This run uses the ASAP7 PDK with modified .lib files. The gates' delay, capacitance and power values were changed, so the results differ from those of the original ASAP7. The other PDK files (.lef, .gds, wire RC) are unchanged.

<file path="src/rtl/wb_stage.sv">
// wb_stage - write-back stage of the RV32I pipeline.
//
// Aligns and sign/zero-extends load data, selects between load data and the
// ALU result, writes the integer register file, serves the ID-stage read
// ports with same-cycle write-through, and counts retired register writes.
//
// Ports
//   clk, rst_n         clock, asynchronous active-low reset
//   cmd_ld_wb          instruction in WB is a load
//   ld_code_wb[2:0]    load funct3 (LB/LH/LW/LBU/LHU)
//   rd_adr_wb[4:0]     destination register
//   rd_data_wb[31:0]   ALU result / load effective address
//   wbk_rd_reg_wb      write-back request
//   ld_data_wb[31:0]   raw word returned by RAM or IO
//   stall, stall_1shot, stall_dly   stall level, first stall cycle, delayed stall
//   rst_pipe           synchronous pipeline flush
//   rs1/rs2_adr_id     ID read addresses; rs1/rs2_data_id combinational data
//   wbk_en/adr/data_fw forwarding of the write made this cycle
//   wbk_en/adr/data_dly  the same, one cycle older
//   retire_cnt         count of committed register writes
module wb_stage #(
  parameter int CNT_WIDTH     = 64,
  parameter bit RF_CLR_ON_RST = 1'b1
) (
  input  logic                 clk,
  input  logic                 rst_n,
  input  logic                 cmd_ld_wb,
  input  logic [2:0]           ld_code_wb,
  input  logic [4:0]           rd_adr_wb,
  input  logic [31:0]          rd_data_wb,
  input  logic                 wbk_rd_reg_wb,
  input  logic [31:0]          ld_data_wb,
  input  logic                 stall,
  input  logic                 stall_1shot,
  input  logic                 stall_dly,
  input  logic                 rst_pipe,
  input  logic [4:0]           rs1_adr_id,
  input  logic [4:0]           rs2_adr_id,
  output logic [31:0]          rs1_data_id,
  output logic [31:0]          rs2_data_id,
  output logic                 wbk_en_fw,
  output logic [4:0]           wbk_adr_fw,
  output logic [31:0]          wbk_data_fw,
  output logic                 wbk_en_dly,
  output logic [4:0]           wbk_adr_dly,
  output logic [31:0]          wbk_data_dly,
  output logic [CNT_WIDTH-1:0] retire_cnt
);

  // The stall level itself is not needed: the 1-shot/delayed pair fully
  // describes when the hold register is captured and consumed.
  logic unused_stall;
  assign unused_stall = stall;

  // Load data arrives only in the first stall cycle; hold it so the aligner
  // still sees it when the stall releases.
  logic [31:0] ld_hold_reg;
  always_ff @(posedge clk or negedge rst_n) begin
    if (!rst_n)           ld_hold_reg <= '0;
    else if (rst_pipe)    ld_hold_reg <= '0;
    else if (stall_1shot) ld_hold_reg <= ld_data_wb;
  end

  logic [31:0] ld_raw;
  assign ld_raw = stall_dly ? ld_hold_reg : ld_data_wb;

  // Aligner
  logic [7:0]  ld_byte;
  logic [15:0] ld_half;
  logic [31:0] ld_aligned;

  always_comb begin
    ld_byte = ld_raw[7:0];
    case (rd_data_wb[1:0])
      2'd0: ld_byte = ld_raw[7:0];
      2'd1: ld_byte = ld_raw[15:8];
      2'd2: ld_byte = ld_raw[23:16];
      2'd3: ld_byte = ld_raw[31:24];
      default: ld_byte = ld_raw[7:0];
    endcase
  end

  // Misaligned halfword offsets fall back to the enclosing half.
  assign ld_half = rd_data_wb[1] ? ld_raw[31:16] : ld_raw[15:0];

  always_comb begin
    ld_aligned = 32'd0;
    case (ld_code_wb)
      3'b000: ld_aligned = {{24{ld_byte[7]}}, ld_byte};
      3'b001: ld_aligned = {{16{ld_half[15]}}, ld_half};
      3'b010: ld_aligned = ld_raw;
      3'b100: ld_aligned = {24'd0, ld_byte};
      3'b101: ld_aligned = {16'd0, ld_half};
      default: ld_aligned = 32'd0;
    endcase
  end

  // Forwarding; a flush suppresses both the write and its count.
  assign wbk_data_fw = cmd_ld_wb ? ld_aligned : rd_data_wb;
  assign wbk_en_fw   = wbk_rd_reg_wb & (rd_adr_wb != 5'd0) & ~rst_pipe;
  assign wbk_adr_fw  = rd_adr_wb;

  // Register file x1..x31; x0 has no storage.
  logic [31:0] rf_reg [1:31];

  generate
    if (RF_CLR_ON_RST) begin : g_rf_clr
      always_ff @(posedge clk or negedge rst_n) begin
        if (!rst_n) begin
          for (int i = 1; i < 32; i++) rf_reg[i] <= '0;
        end else if (wbk_en_fw) begin
          rf_reg[rd_adr_wb] <= wbk_data_fw;
        end
      end
    end else begin : g_rf_noclr
      always_ff @(posedge clk) begin
        if (wbk_en_fw) rf_reg[rd_adr_wb] <= wbk_data_fw;
      end
    end
  endgenerate

  // Read ports with write-through so ID sees the WB result before it lands.
  logic [4:0]  rd_port_adr  [2];
  logic [31:0] rd_port_data [2];
  assign rd_port_adr[0] = rs1_adr_id;
  assign rd_port_adr[1] = rs2_adr_id;

  generate
    for (genvar gi = 0; gi < 2; gi++) begin : g_rd_port
      always_comb begin
        if (rd_port_adr[gi] == 5'd0)
          rd_port_data[gi] = 32'd0;
        else if (wbk_en_fw && (rd_port_adr[gi] == rd_adr_wb))
          rd_port_data[gi] = wbk_data_fw;
        else
          rd_port_data[gi] = rf_reg[rd_port_adr[gi]];
      end
    end
  endgenerate

  assign rs1_data_id = rd_port_data[0];
  assign rs2_data_id = rd_port_data[1];

  // Delayed forwarding copy, never stall-gated.
  always_ff @(posedge clk or negedge rst_n) begin
    if (!rst_n) begin
      wbk_en_dly   <= 1'b0;
      wbk_adr_dly  <= '0;
      wbk_data_dly <= '0;
    end else begin
      wbk_en_dly   <= rst_pipe ? 1'b0 : wbk_en_fw;
      wbk_adr_dly  <= wbk_adr_fw;
      wbk_data_dly <= wbk_data_fw;
    end
  end

  // Retired-write counter, wraps naturally; survives pipeline flushes.
  always_ff @(posedge clk or negedge rst_n) begin
    if (!rst_n)         retire_cnt <= '0;
    else if (wbk_en_fw) retire_cnt <= retire_cnt + 1'b1;
  end

endmodule

</file>
<file path="config.mk">
export PLATFORM = asap7
export DESIGN_NAME = wb_stage
export DESIGN_NICKNAME = d
export VERILOG_FILES = /design/src/rtl/wb_stage.sv
export SDC_FILE = /design/constraint.sdc
export NUM_CORES = 2
export LEC_CHECK = 0
export BUFFER_PORTS_ARGS = -buffer_cell BUFx2_ASAP7_75t_R
export CAP_MARGIN = 20
export CELL_PAD_IN_SITES_DETAIL_PLACEMENT = 0
export CELL_PAD_IN_SITES_GLOBAL_PLACEMENT = 1
export CORE_MARGIN = 2.5
export CORE_UTILIZATION = 46
export CORNER = WC
export DETAILED_ROUTE_END_ITERATION = 12
export GPL_TIMING_DRIVEN = 0
export PLACE_DENSITY = 0.8
export SYNTH_ARGS = -nofsm -noshare
export SYNTH_HDL_FRONTEND = slang
export SYNTH_SLANG_ARGS = --single-unit
export WC_NLDM_LIB_FILES = /design/modified/asap7sc7p5t_AO_RVT_SS_nldm_211120.lib /design/modified/asap7sc7p5t_INVBUF_RVT_SS_nldm_220122.lib /design/modified/asap7sc7p5t_OA_RVT_SS_nldm_211120.lib /design/modified/asap7sc7p5t_SIMPLE_RVT_SS_nldm_211120.lib /design/modified/asap7sc7p5t_SEQ_RVT_SS_nldm_220123.lib
</file>
<file path="constraint.sdc">
# times in ps, capacitances in fF
create_clock -name clk -period 470 [get_ports clk]
set_input_delay 23.5 -clock clk [delete_from_list [all_inputs] [get_ports clk]]
set_output_delay 23.5 -clock clk [all_outputs]
set_load 1 [all_outputs]
</file>
<file path="asap7_excerpts/config.mk">
# Some lines of asap7/config.mk
# The design's config.mk overrides what is set with ?=.
export DONT_USE_CELLS          = *x1p*_ASAP7* *xp*_ASAP7*
export DONT_USE_CELLS          += SDF* ICG*
export PLACE_DENSITY ?= 0.60
export MIN_ROUTING_LAYER       ?= M2
export MIN_CLK_ROUTING_LAYER   ?= M4
export MAX_ROUTING_LAYER       ?= M7
</file>
<file path="asap7_excerpts/tech.lef">
# Some lines of asap7/lef/asap7_tech_1x_201209.lef
LAYER M2
  TYPE ROUTING ;
  DIRECTION HORIZONTAL ;
  WIDTH 0.018 ;
  PITCH 0.045 0.036 ;
END M2
LAYER M3
  TYPE ROUTING ;
  DIRECTION VERTICAL ;
  PITCH 0.036 ;
  WIDTH 0.018 ;
END M3
LAYER M4
  TYPE ROUTING ;
  DIRECTION HORIZONTAL ;
  PITCH 0.048 ;
  WIDTH 0.024 ;
END M4
LAYER M5
  TYPE ROUTING ;
  DIRECTION VERTICAL ;
  PITCH 0.048 ;
  WIDTH 0.024 ;
END M5
LAYER M6
  TYPE ROUTING ;
  DIRECTION HORIZONTAL ;
  PITCH 0.064 ;
  WIDTH 0.032 ;
END M6
LAYER M7
  TYPE ROUTING ;
  DIRECTION VERTICAL ;
  PITCH 0.064 ;
  WIDTH 0.032 ;
  TYPE ROUTING ;
  DIRECTION VERTICAL ;
END M7
# Some lines of asap7/lef/asap7sc7p5t_28_R_1x_220121a.lef
SITE asap7sc7p5t
  CLASS CORE ;
  SIZE 0.054 BY 0.270 ;
END asap7sc7p5t
</file>
<file path="asap7_excerpts/setRC.tcl">
# Some lines of asap7/setRC.tcl
# Resistance in kohm and capacitance in fF, per um of wire. Final timing uses extracted values instead.
set_layer_rc -layer M2 -resistance 4.62311E-02 -capacitance 1.84542E-01
set_layer_rc -layer M3 -resistance 3.63251E-02 -capacitance 1.53955E-01
set_layer_rc -layer M4 -resistance 2.03083E-02 -capacitance 1.89434E-01
set_layer_rc -layer M5 -resistance 1.93005E-02 -capacitance 1.71593E-01
set_layer_rc -layer M6 -resistance 1.18619E-02 -capacitance 1.76146E-01
set_layer_rc -layer M7 -resistance 1.25311E-02 -capacitance 1.47030E-01
set_wire_rc -signal -resistance 3.23151E-02 -capacitance 1.73323E-01
set_wire_rc -clock -resistance 5.13971E-02 -capacitance 1.44549E-01
</file>
<file path="asap7_excerpts/modified/cells.lib">
/* modified .lib (not the original values) */
/* An excerpt, not the whole library; the values are the modified ones that the flow read. Cells:
   for some kinds of gate, the type with the most total area after synthesis. Some cells of the
   worst setup path after layout are included. Some of that path's arcs have their delay table, with
   only the index points near the path's slews and loads. Of an arc's conditions, only those that
   set its delay on the path are kept. Further tables are examples, with their first few index
   points only. All files have the units and conditions of the first. Other cells, attributes and
   tables are omitted. */
/* /design/modified/asap7sc7p5t_AO_RVT_SS_nldm_211120.lib (modified) */
library (asap7sc7p5t_AO_RVT_SS_nldm_211120) {
  delay_model : table_lookup;
  capacitive_load_unit (1,ff);
  leakage_power_unit : "1pW";
  time_unit : "1ps";
  voltage_unit : "1V";
  nom_voltage : 0.63;
  lu_table_template (delay_template_7x7_x1) {
    variable_1 : input_net_transition;
    variable_2 : total_output_net_capacitance;
  }
  power_lut_template (power_template_7x7_x1) {
    variable_1 : input_transition_time;
    variable_2 : total_output_net_capacitance;
  }
  cell (AO211x2_ASAP7_75t_R) {
    area : 0.23328;
    pin (Y) {
      direction : output;
      function : "(A1 * A2) + (B) + (C)";
      max_capacitance : 92.16;
      timing () {
        related_pin : "A2";
        timing_sense : positive_unate;
        timing_type : combinational;
        cell_fall (delay_template_7x7_x1) {
          index_1 ("20, 40, 80");
          index_2 ("1.44, 2.88");
          values ( \
            "42.1171, 47.7281", \
            "46.0517, 51.7348", \
            "51.7961, 57.6227" \
          );
        }
      }
    }
    pin (A1) {
      direction : input;
      capacitance : 0.860415;
      rise_capacitance : 0.851172;
      fall_capacitance : 0.860415;
    }
    pin (A2) {
      direction : input;
      capacitance : 0.809858;
      rise_capacitance : 0.805257;
      fall_capacitance : 0.809858;
    }
    pin (B) {
      direction : input;
      capacitance : 0.783362;
      rise_capacitance : 0.774703;
      fall_capacitance : 0.783362;
    }
    pin (C) {
      direction : input;
      capacitance : 0.823884;
      rise_capacitance : 0.823884;
      fall_capacitance : 0.821775;
    }
  }
  cell (AO21x1_ASAP7_75t_R) {
    area : 0.08748;
    leakage_power () {
      value : 1930.64;
    }
    pin (Y) {
      direction : output;
      function : "(A1 * A2) + (B)";
      max_capacitance : 46.08;
      internal_power () {
        related_pin : "B";
        when : "(!A1 * !A2)";
        rise_power (power_template_7x7_x1) {
          index_1 ("5, 10");
          index_2 ("0.72, 1.44");
          values ( \
            "0.102384, 0.105742", \
            "0.0994179, 0.102906" \
          );
        }
      }
    }
    pin (A1) {
      direction : input;
      capacitance : 0.524796;
      rise_capacitance : 0.524796;
      fall_capacitance : 0.517201;
    }
    pin (A2) {
      direction : input;
      capacitance : 0.538817;
      rise_capacitance : 0.538574;
      fall_capacitance : 0.538817;
    }
    pin (B) {
      direction : input;
      capacitance : 0.539724;
      rise_capacitance : 0.535848;
      fall_capacitance : 0.539724;
    }
  }
}
/* /design/modified/asap7sc7p5t_INVBUF_RVT_SS_nldm_220122.lib (modified) */
library (asap7sc7p5t_INVBUF_RVT_SS_nldm_211120) {
  lu_table_template (delay_template_7x7_x1) {
    variable_1 : input_net_transition;
    variable_2 : total_output_net_capacitance;
  }
  power_lut_template (power_template_7x7_x1) {
    variable_1 : input_transition_time;
    variable_2 : total_output_net_capacitance;
  }
  cell (BUFx2_ASAP7_75t_R) {
    area : 0.0729;
    leakage_power () {
      value : 3620.93;
    }
    pin (Y) {
      direction : output;
      function : "A";
      max_capacitance : 92.16;
      internal_power () {
        related_pin : "A";
        rise_power (power_template_7x7_x1) {
          index_1 ("5, 10");
          index_2 ("1.44, 2.88");
          values ( \
            "0.131457, 0.137444", \
            "0.129639, 0.135426" \
          );
        }
      }
    }
    pin (A) {
      direction : input;
      capacitance : 0.45585;
      rise_capacitance : 0.45585;
      fall_capacitance : 0.455738;
    }
  }
  cell (BUFx6f_ASAP7_75t_R) {
    area : 0.1458;
    pin (Y) {
      direction : output;
      function : "A";
      max_capacitance : 184.32;
      timing () {
        related_pin : "A";
        timing_sense : positive_unate;
        timing_type : combinational;
        cell_rise (delay_template_7x7_x1) {
          index_1 ("10, 20, 40, 80");
          index_2 ("2.88, 5.76, 11.52, 23.04, 46.08");
          values ( \
            "21.9867, 25.7619, 32.2931, 44.7693, 69.2306", \
            "25.5685, 29.2496, 35.7799, 48.2289, 72.7208", \
            "32.0257, 35.6834, 42.3078, 54.748, 79.2153", \
            "41.1239, 44.9722, 51.6907, 64.1796, 88.6976" \
          );
        }
      }
    }
    pin (A) {
      direction : input;
      capacitance : 1.00732;
      rise_capacitance : 1.00732;
      fall_capacitance : 1.00622;
    }
  }
  cell (INVx1_ASAP7_75t_R) {
    area : 0.04374;
    leakage_power () {
      value : 1138.52;
    }
    pin (Y) {
      direction : output;
      function : "!A";
      max_capacitance : 46.08;
      timing () {
        related_pin : "A";
        timing_sense : negative_unate;
        timing_type : combinational;
        cell_rise (delay_template_7x7_x1) {
          index_1 ("5, 10");
          index_2 ("0.72, 1.44");
          values ( \
            "13.1156, 19.3028", \
            "15.4513, 21.6811" \
          );
        }
      }
    }
    pin (A) {
      direction : input;
      capacitance : 0.555615;
      rise_capacitance : 0.555615;
      fall_capacitance : 0.554988;
    }
  }
}
/* /design/modified/asap7sc7p5t_OA_RVT_SS_nldm_211120.lib (modified) */
library (asap7sc7p5t_OA_RVT_SS_nldm_211120) {
  lu_table_template (delay_template_7x7_x1) {
    variable_1 : input_net_transition;
    variable_2 : total_output_net_capacitance;
  }
  cell (OA211x2_ASAP7_75t_R) {
    area : 0.11664;
    leakage_power () {
      value : 3748.68;
    }
    pin (Y) {
      direction : output;
      function : "(A1 * B * C) + (A2 * B * C)";
      max_capacitance : 92.16;
      timing () {
        related_pin : "B";
        timing_sense : positive_unate;
        timing_type : combinational;
        when : "(A1 * !A2 * C)";
        cell_fall (delay_template_7x7_x1) {
          index_1 ("10, 20");
          index_2 ("2.88, 5.76, 11.52, 23.04");
          values ( \
            "55.106, 64.2839, 79.3606, 106.19", \
            "58.0547, 67.2397, 82.2924, 109.128" \
          );
        }
      }
    }
    pin (A1) {
      direction : input;
      capacitance : 0.343914;
      rise_capacitance : 0.342041;
      fall_capacitance : 0.343914;
    }
    pin (A2) {
      direction : input;
      capacitance : 0.365866;
      rise_capacitance : 0.365866;
      fall_capacitance : 0.365524;
    }
    pin (B) {
      direction : input;
      capacitance : 0.277356;
      rise_capacitance : 0.277356;
      fall_capacitance : 0.273551;
    }
    pin (C) {
      direction : input;
      capacitance : 0.285119;
      rise_capacitance : 0.285119;
      fall_capacitance : 0.279884;
    }
  }
  cell (OA22x2_ASAP7_75t_R) {
    area : 0.1458;
    pin (Y) {
      direction : output;
      function : "(A1 * B1) + (A1 * B2) + (A2 * B1) + (A2 * B2)";
      max_capacitance : 92.16;
      timing () {
        related_pin : "A2";
        timing_sense : positive_unate;
        timing_type : combinational;
        when : "(!A1 * B1 * !B2)";
        cell_rise (delay_template_7x7_x1) {
          index_1 ("20, 40, 80");
          index_2 ("2.88, 5.76");
          values ( \
            "37.6659, 46.8736", \
            "43.6885, 52.8483", \
            "53.214, 62.5614" \
          );
        }
      }
    }
    pin (A1) {
      direction : input;
      capacitance : 0.384187;
      rise_capacitance : 0.381052;
      fall_capacitance : 0.384187;
    }
    pin (A2) {
      direction : input;
      capacitance : 0.413181;
      rise_capacitance : 0.413131;
      fall_capacitance : 0.413181;
    }
    pin (B1) {
      direction : input;
      capacitance : 0.35017;
      rise_capacitance : 0.35017;
      fall_capacitance : 0.349873;
    }
    pin (B2) {
      direction : input;
      capacitance : 0.390138;
      rise_capacitance : 0.390138;
      fall_capacitance : 0.386187;
    }
  }
}
/* /design/modified/asap7sc7p5t_SIMPLE_RVT_SS_nldm_211120.lib (modified) */
library (asap7sc7p5t_SIMPLE_RVT_SS_nldm_211120) {
  lu_table_template (delay_template_7x7_x1) {
    variable_1 : input_net_transition;
    variable_2 : total_output_net_capacitance;
  }
  cell (AND2x2_ASAP7_75t_R) {
    area : 0.08748;
    leakage_power () {
      value : 3794.21;
    }
    pin (Y) {
      direction : output;
      function : "(A * B)";
      max_capacitance : 92.16;
      timing () {
        related_pin : "A";
        timing_sense : positive_unate;
        timing_type : combinational;
        cell_fall (delay_template_7x7_x1) {
          index_1 ("10, 20, 40");
          index_2 ("1.44, 2.88");
          values ( \
            "31.6743, 36.4621", \
            "35.2525, 40.0517", \
            "42.7345, 47.5157" \
          );
        }
      }
    }
    pin (A) {
      direction : input;
      capacitance : 0.474346;
      rise_capacitance : 0.474346;
      fall_capacitance : 0.463383;
    }
    pin (B) {
      direction : input;
      capacitance : 0.519811;
      rise_capacitance : 0.519281;
      fall_capacitance : 0.519811;
    }
  }
  cell (NAND2x1_ASAP7_75t_R) {
    area : 0.08748;
    leakage_power () {
      value : 2070.4;
    }
    pin (Y) {
      direction : output;
      function : "(!A) + (!B)";
      max_capacitance : 46.08;
      timing () {
        related_pin : "A";
        timing_sense : negative_unate;
        timing_type : combinational;
        cell_rise (delay_template_7x7_x1) {
          index_1 ("5, 10");
          index_2 ("0.72, 1.44, 2.88");
          values ( \
            "14.1904, 18.69, 27.4996", \
            "15.7491, 20.2874, 29.1335" \
          );
        }
      }
    }
    pin (A) {
      direction : input;
      capacitance : 0.934148;
      rise_capacitance : 0.934148;
      fall_capacitance : 0.901344;
    }
    pin (B) {
      direction : input;
      capacitance : 0.933688;
      rise_capacitance : 0.933596;
      fall_capacitance : 0.933688;
    }
  }
  cell (NOR2x1_ASAP7_75t_R) {
    area : 0.08748;
    leakage_power () {
      value : 1528.36;
    }
    pin (Y) {
      direction : output;
      function : "(!A * !B)";
      max_capacitance : 46.08;
      timing () {
        related_pin : "A";
        timing_sense : negative_unate;
        timing_type : combinational;
        cell_rise (delay_template_7x7_x1) {
          index_1 ("5, 10, 20");
          index_2 ("0.72, 1.44, 2.88");
          values ( \
            "17.2914, 23.0576, 34.4639", \
            "19.3152, 25.1241, 36.5774", \
            "22.8187, 28.671, 40.194" \
          );
        }
      }
    }
    pin (A) {
      direction : input;
      capacitance : 1.01542;
      rise_capacitance : 0.986139;
      fall_capacitance : 1.01542;
    }
    pin (B) {
      direction : input;
      capacitance : 1.03211;
      rise_capacitance : 1.03211;
      fall_capacitance : 1.03025;
    }
  }
  cell (OR4x1_ASAP7_75t_R) {
    area : 0.10206;
    leakage_power () {
      value : 1683.71;
    }
    pin (Y) {
      direction : output;
      function : "(A) + (B) + (C) + (D)";
      max_capacitance : 46.08;
      timing () {
        related_pin : "A";
        timing_sense : positive_unate;
        timing_type : combinational;
        cell_rise (delay_template_7x7_x1) {
          index_1 ("5, 10");
          index_2 ("0.72, 1.44, 2.88");
          values ( \
            "17.2065, 21.5622, 29.9067", \
            "18.8792, 23.2357, 31.6256" \
          );
        }
      }
    }
    pin (A) {
      direction : input;
      capacitance : 0.437651;
      rise_capacitance : 0.437651;
      fall_capacitance : 0.435424;
    }
    pin (B) {
      direction : input;
      capacitance : 0.402805;
      rise_capacitance : 0.39775;
      fall_capacitance : 0.402805;
    }
    pin (C) {
      direction : input;
      capacitance : 0.399624;
      rise_capacitance : 0.393378;
      fall_capacitance : 0.399624;
    }
    pin (D) {
      direction : input;
      capacitance : 0.414707;
      rise_capacitance : 0.40708;
      fall_capacitance : 0.414707;
    }
  }
  cell (TIEHIx1_ASAP7_75t_R) {
    area : 0.04374;
    leakage_power () {
      value : 2.47146;
    }
    pin (H) {
      direction : output;
      function : "1";
    }
  }
  cell (XNOR2x2_ASAP7_75t_R) {
    area : 0.16038;
    leakage_power () {
      value : 4034.35;
    }
    pin (Y) {
      direction : output;
      function : "(A * B) + (!A * !B)";
      max_capacitance : 92.16;
      timing () {
        related_pin : "A";
        timing_sense : positive_unate;
        timing_type : combinational;
        when : "B";
        cell_rise (delay_template_7x7_x1) {
          index_1 ("5, 10, 20");
          index_2 ("1.44, 2.88");
          values ( \
            "46.4053, 54.9694", \
            "48.3312, 56.8983", \
            "52.1268, 60.6783" \
          );
        }
      }
    }
    pin (A) {
      direction : input;
      capacitance : 0.739797;
      rise_capacitance : 0.739129;
      fall_capacitance : 0.739797;
    }
    pin (B) {
      direction : input;
      capacitance : 0.704209;
      rise_capacitance : 0.704209;
      fall_capacitance : 0.634391;
    }
  }
}
/* /design/modified/asap7sc7p5t_SEQ_RVT_SS_nldm_220123.lib (modified) */
library (asap7sc7p5t_SEQ_RVT_SS_nldm_220123) {
  lu_table_template (delay_template_7x7) {
    variable_1 : input_net_transition;
    variable_2 : total_output_net_capacitance;
  }
  power_lut_template (passive_power_template_7x1) {
    variable_1 : input_transition_time;
  }
  cell (DFFASRHQNx1_ASAP7_75t_R) {
    area : 0.37908;
    leakage_power () {
      value : 4524.96;
    }
    pin (QN) {
      direction : output;
      function : "IQN";
      max_capacitance : 46.08;
      timing () {
        related_pin : "CLK";
        timing_sense : non_unate;
        timing_type : rising_edge;
        cell_fall (delay_template_7x7) {
          index_1 ("10, 20, 40, 80");
          index_2 ("0.72, 1.44");
          values ( \
            "74.7814, 83.312", \
            "78.1499, 86.659", \
            "84.4337, 92.9419", \
            "94.458, 102.999" \
          );
        }
      }
    }
    pin (CLK) {
      direction : input;
      capacitance : 0.412283;
      rise_capacitance : 0.412283;
      fall_capacitance : 0.411726;
      internal_power () {
        when : "(!D * !RESETN * !SETN * !QN)";
        rise_power (passive_power_template_7x1) {
          index_1 ("5, 10, 20");
          values ( \
            "0.191041, 0.189626, 0.187385" \
          );
        }
      }
    }
    pin (D) {
      direction : input;
      capacitance : 0.50142;
      rise_capacitance : 0.50142;
      fall_capacitance : 0.495608;
    }
    pin (RESETN) {
      direction : input;
      capacitance : 0.668824;
      rise_capacitance : 0.668824;
      fall_capacitance : 0.666013;
    }
    pin (SETN) {
      direction : input;
      capacitance : 0.975089;
      rise_capacitance : 0.975089;
      fall_capacitance : 0.974605;
    }
    ff (IQN,IQNN) {
      clear : "!SETN";
      clocked_on : "CLK";
      next_state : "!D";
      preset : "!RESETN";
    }
  }
}
</file>
(results with the modified .lib)
* Word-level counts from Yosys, hierarchy flattened
Cells that the tools add are included.
** Storage, ports and cells
- Register bits after elaboration :: 1126
- Input bits :: 90
- Output and inout port bits :: 204
- Word-level logic and storage cells :: 86
** Operators by class
- Add/sub/neg operators :: 1
- Order comparisons :: 4
- Equality and inequality tests :: 9
- Muxes and demuxes :: 21
- Bitwise gates (word level) :: 6
- Reduce and logical (&&, ||, !) cells :: 9
** Operators by type and width (number)
- bitwise mux 992 bit :: 1
- 2-to-1 mux 32 bit :: 13
- binary-select mux 32 bit (select 5 bit) :: 2
- demux 32 bit (select 5 bit) :: 1
- case mux 32 bit (5 select lines) :: 1
- adder 64 x 1 -> 64 bit (second input constant) :: 1
- case mux 8 bit (4 select lines) :: 1
- greater-or-equal comparator 6 bit (second input constant) :: 3
- inverter 5 -> 6 bit :: 3
- 2-to-1 mux 16 bit :: 1
- == test 5 bit :: 2
- logical NOT 5 bit :: 2
- == test 3 bit (second input constant) :: 2
- < comparator 6 x 1 -> 1 bit (second input constant) :: 1
- nonzero test 5 bit :: 1
- == test 2 bit (second input constant) :: 2
- == test 3 x 1 -> 1 bit (second input constant) :: 1
- == test 3 x 2 -> 1 bit (second input constant) :: 1
- logical AND 1 bit :: 3
- logical NOT 3 bit :: 1
- bitwise AND 1 bit :: 2
- == test 2 x 1 -> 1 bit (second input constant) :: 1
- logical NOT 2 bit :: 1
- nonzero test 2 bit :: 1
- other kinds (2) :: 2

* Longest topological paths before layout
- Depth after elaboration :: 6
- Depth in mapped cells :: 12
- Depth with buffers taken out :: 7

* Worst setup path after synthesis
Ideal clock, no wire load.
- Path kind :: register to register
- Start point :: register retire_cnt[25]
- End point :: register retire_cnt[55]
- Library setup time :: 37.5 ps
- Arrival :: 473.5 ps
- Required time :: 432.5 ps
- Path slack :: -41.0 ps
- Stages on the path, launching flop included :: 8
- Buffers on the path :: 1
- Clock period less this slack :: 511.0 ps
- Path through :: DFFASRHQNx1 -> OR4x2 -> OR5x1 -> OR4x1 -> OR5x1 -> BUFx6f -> OR4x1 -> XNOR2x1
** Between the ends
- Longest elaborated chain between the ends :: 1
** RTL lines
- start, declared :: line 47 : output logic [CNT_WIDTH-1:0] retire_cnt
- start signal, assigned :: line 160 : else if (wbk_en_fw) retire_cnt <= retire_cnt + 1'b1;
- adder 64 x 1 -> 64 bit :: line 160
Every way passes these cells.
A chain may end at the register's enable or synchronous reset.

* Worst setup path in the final report
- Start point :: register ld_hold_reg[31]
- End point :: output port rs2_data_id[15]
** Between the ends
- Longest elaborated chain between the ends :: 6
- Elaborated cells between the ends (all ways) :: 7
- Classes of those cells :: mux: 7
** RTL lines
- start, declared :: line 57 : logic [31:0] ld_hold_reg;
- start signal, assigned :: line 61 : else if (stall_1shot) ld_hold_reg <= ld_data_wb;
- 2-to-1 mux 32 bit * :: line 65 : assign ld_raw = stall_dly ? ld_hold_reg : ld_data_wb;
- case mux 8 bit (4 select lines) or 2-to-1 mux 16 bit (tied branches) :: line 74, 84
- case mux 32 bit (5 select lines) * :: line 88 : case (ld_code_wb)
- 2-to-1 mux 32 bit * :: line 99 : assign wbk_data_fw = cmd_ld_wb ? ld_aligned : rd_data_wb;
- 2-to-1 mux 32 bit * :: line 133 : else if (wbk_en_fw && (rd_port_adr[gi] == rd_adr_wb))
- 2-to-1 mux 32 bit * :: line 131 : if (rd_port_adr[gi] == 5'd0)
- end, declared :: line 40 : output logic [31:0] rs2_data_id,
Mark *: on every way between the ends. The rest lies on a longest branch, timed or not.

* Cells and area after synthesis, for the excerpt's cell types
** Cells by type
- DFFASRHQNx1 :: number 1126, area 426.844 µm²
- AO21x1 :: number 1396, area 122.122 µm²
- BUFx2 :: number 1103, area 80.409 µm²
- NAND2x1 :: number 876, area 76.632 µm²
- OA211x2 :: number 618, area 72.084 µm²
- NOR2x1 :: number 654, area 57.212 µm²
- AND2x2 :: number 631, area 55.200 µm²
- INVx1 :: number 468, area 20.470 µm²
- OR4x1 :: number 155, area 15.819 µm²
- OA22x2 :: number 72, area 10.498 µm²
- XNOR2x2 :: number 57, area 9.142 µm²
- AO211x2 :: number 8, area 1.866 µm²
- BUFx6f :: number 7, area 1.021 µm²
- TIEHIx1 :: number 1, area 0.044 µm²
- other types (30) :: number 1171, area 130.112 µm²
- total :: number 8343, area 1079.474 µm²

* Worst setup path after layout, arc by arc
Loads are pin plus wire capacitance. Wire resistance can move a delay away from a plain table lookup.
** Launch
- Path kind :: register to output
- Clock arrival at the launching flip-flop :: 138.3 ps
** Arc by arc
- DFFASRHQNx1 :: timing arc CLK to QN, edges rise to fall, wire delay to the input 0.0 ps, input slew 21.4 ps, load 1.18 fF, cell delay 84.0 ps
- AND2x2 :: timing arc A to Y, edges fall to fall, wire delay to the input 0.1 ps, input slew 37.1 ps, load 1.95 fF, cell delay 43.3 ps
- AO21x1 :: timing arc B to Y, edges fall to fall, wire delay to the input 0.2 ps, input slew 18.6 ps, load 1.55 fF, cell delay 42.2 ps
- AO211x2 :: timing arc A2 to Y, edges fall to fall, wire delay to the input 0.1 ps, input slew 25.9 ps, load 0.85 fF, cell delay 41.0 ps
- OA211x2 :: timing arc B to Y, edges fall to fall, wire delay to the input 0.0 ps, input slew 15.3 ps, load 9.77 fF, cell delay 75.9 ps
- AOI22x1 :: timing arc B1 to Y, edges fall to rise, wire delay to the input 0.6 ps, input slew 62.4 ps, load 1.11 fF, cell delay 35.5 ps
- BUFx6f :: timing arc A to Y, edges rise to rise, wire delay to the input 0.1 ps, input slew 41.5 ps, load 14.27 fF, cell delay 38.3 ps
- OA22x2 :: timing arc A2 to Y, edges rise to rise, wire delay to the input 16.3 ps, input slew 65.8 ps, load 3.94 fF, cell delay 52.7 ps
- BUFx6f :: timing arc A to Y, edges rise to rise, wire delay to the input 1.8 ps, input slew 35.5 ps, load 1.45 fF, cell delay 28.7 ps
** At the end point
- Arrival :: 599.2 ps
- Required time :: 446.5 ps
- Path slack :: -152.7 ps

(results with the modified .lib)
==> reports/metrics.yaml <==
critical_path:
  crit_top_cell: "BUFx6f"
  required_ps: 447
  crit_fanout: 8
  crit_chain: "AND2x2 -> AO21x1 -> AO211x2 -> OA211x2 -> AOI22x1 -> BUFx6f -> OA22x2 -> BUFx6f"
  slowest_delay_ps: 84
  startpoint_type: "flip-flop"
  reg2reg_slack_ps: -120
  arrival_ps: 599
  end_kind: "output pin"
  crit_type: "reg -> out"
  slowest_stage: "DFFASRHQNx1"
drt:
  wl_m2_mm: 12.8
  drt-initial-drc-count: 2691
  vias_per_cell: 8.94
  wl_per_cell_um: 4.11
  wl_m3_mm: 19.5
  m4_length_mm: 8.44
  vias: 94400
  wl_mm: 43.3
  highest_layer: "M7"
  drc_errors: 0
  ant_nets: 0
  first_pass_iters: 6
power_and_ir_drop:
  p_leak_nw: 21000
  p_per_area_mw_per_mm2: 5690
  ir_drop_mv: 3.02
cts:
  insertion_delay_ps: 140
  clockBufferDepth: 3
  cts_sinks: 1126
  tritoncts: "done"
  cts_htree_levels: 3
  cts-buffers-inserted: 74
  cts-root-buf: "BUFx16f"
  clkTransAtPathRegs_ps: 21
sta:
  maxSlewViolCount: 0
  rsz0062_at_grt: "yes"
  worstMarginPinSlew_ps: 311
  hold_viol_final: 0
  max_freq_ghz: 1.61
  fin_worst_skew_ps: 17.2
  timing.slew.headroom_pct: 2.94
  setup_ws_ps: -153
  period_needed_ps: 623
  final-setup-viol-count: 1153
  fin_crit_sh_pct: 132
placement:
  dpl_cell_area_mm2: 0.00117
  dp_hpwl_mm: 33.1
  numPortBuffers: 284
  finalWeightedCongestion: 0.703
die:
  pin_count: 294
  die_h_um: 53.4
  dieArea_mm2: 0.00286
  die_x_um: 53.4
  fp.coreArea_mm2: 0.00233
  num_rows: 178
  start_util_pct: 46.4
cells_and_area:
  nets: 10100
  design_area_mm2: 0.00126
  n_antenna_cell: 0
  largest_reg_flops: 992
  drive_above_1_share_pct: 39.2
  area_growth_syn_to_layout_pct: 16.6
  utilization_pct: 54.1
grt:
  grt_use_total_pct: 17.3
  grt_remaining_overflow: 0
  grt_max_degree: 72
  first_global_vias: 77500
  grt_pass1_wl_mm: 57.1
synth:
  synthFlopType: "DFFASRHQNx1"
  ys_seq_area_share_pct: 39.5
  syn-cell-area_mm2: 0.00108
  synth-async-reset-ratio_pct: 100
  synth.avg_cell_area_um2: 0.129
  post-synth-top-count-cell: "AO21x1"
  synth_top_cell_by_area: "DFFASRHQNx1"
  ys_ff_latch: 1126
  synth_cell_types: 44
  yosys_warnings: 1
  synth_top_cells_by_count: "AO21x1, DFFASRHQNx1, BUFx2"
  synth.top_cell.area_share_pct: 39.5
  netlist_instances: 8343
  yosys-top-cells-area: "DFFASRHQNx1, AO21x1, BUFx2, NAND2x1, OA211x2"
run:
  drv_cap: 0
hold_path:
  min_path_type: "in -> reg"
outcome:
  status: "finished with violations"
  violations: "setup timing"
placed cells by master, fill, tap and decap left out, drive strengths merged, types with 502 or more instances in the layout:
cell | Yosys | final
AND2 | 632 | 632
AO21 | 1396 | 1396
BUF | 1242 | 1848
DFFASRHQN | 1126 | 1126
INV | 473 | 502
NAND2 | 878 | 878
NOR2 | 654 | 654
OA21 | 566 | 566
OA211 | 618 | 618
TIEHI | 1 | 1126
cell type report:
class | count | area (um2)
buffer | 1096 | 94.1
clock buffer | 98 | 34.2
clock inverter | 34 | 3.95
fill | 12400 | 1070
inverter | 473 | 21.0
multi-input combinational | 5501 | 539
sequential | 1126 | 427
tap | 446 | 13.0
tie | 1126 | 49.3
timing repair buffer | 654 | 76.7
metal layers:
metal	track usage (%)	up-vias
M7	0.220	-
M6	0.267	12
M5	6.30	114
M4	10.2	1362
M3	32.7	10700
M2	36.3	52200
M1	-	30100
final timing paths:
check / cells after the start / end / startpoint
worst max-delay path: 8 / rs2_data_id[15] / ld_hold_reg[31]
worst min-delay path: 5 / ld_hold_reg[25] / ld_data_wb[25]
worst max register to register: 14 / rf_reg[29] / ld_hold_reg[23]
worst min register to register: 2 / rf_reg[501] / rf_reg[501]
max in group asynchronous: 11 / ld_hold_reg[12] / rst_n
min in group asynchronous: 7 / wbk_data_dly[27] / rst_n
metrics by stage:
stage	setup slack (ps)	setup TNS, ps	instances	total power [mW]	hold WS [ps]
after detailed placement	-220	-125175	10200	4.84	24.5
after global routing	-160	-61728	10600	7.30	11.7
after CTS	-153	-42702	10500	7.06	0.144
after floorplan	-32.7	-199	9468	4.35	-2.21
final	-153	-53654	10600	7.16	12.0
after global placement	-3266	-3567910	10200	4.88	34.8
kinds of logic after synthesis:
logic type	Yosys count	share of synthesized area [%]
and+or+nand+nor	2506	20.6
xor gates and xnor gates	73	1.10
buffers and inverters	1715	10.5
other	1	0.00405
AOI/OAI and AO/OA	2922	28.2
DFF	1126	39.5
critical path, delay by kind of cell, from the launching register on:
family,cells,cell delay (ps)
compound gates,5,247
flops,1,84
buf+inv,2,67
simple gates,1,43
power by group:
group          internal, mW  switching [mW]
combinational          1.40            1.07
sequential             2.19           0.365
clock                  1.26           0.851
timing repair:
action                     in CTS  in global routing
gates resized for setup       609                171
hold buffers                  111                  0
hold endpoints to repair      330                  0
setup buffers                 147                 76
setup endpoints to repair    1104               1196
pin swaps                     108                 54
cloned                         27                  7
Note: power is estimated with default switching activity, not from simulation.
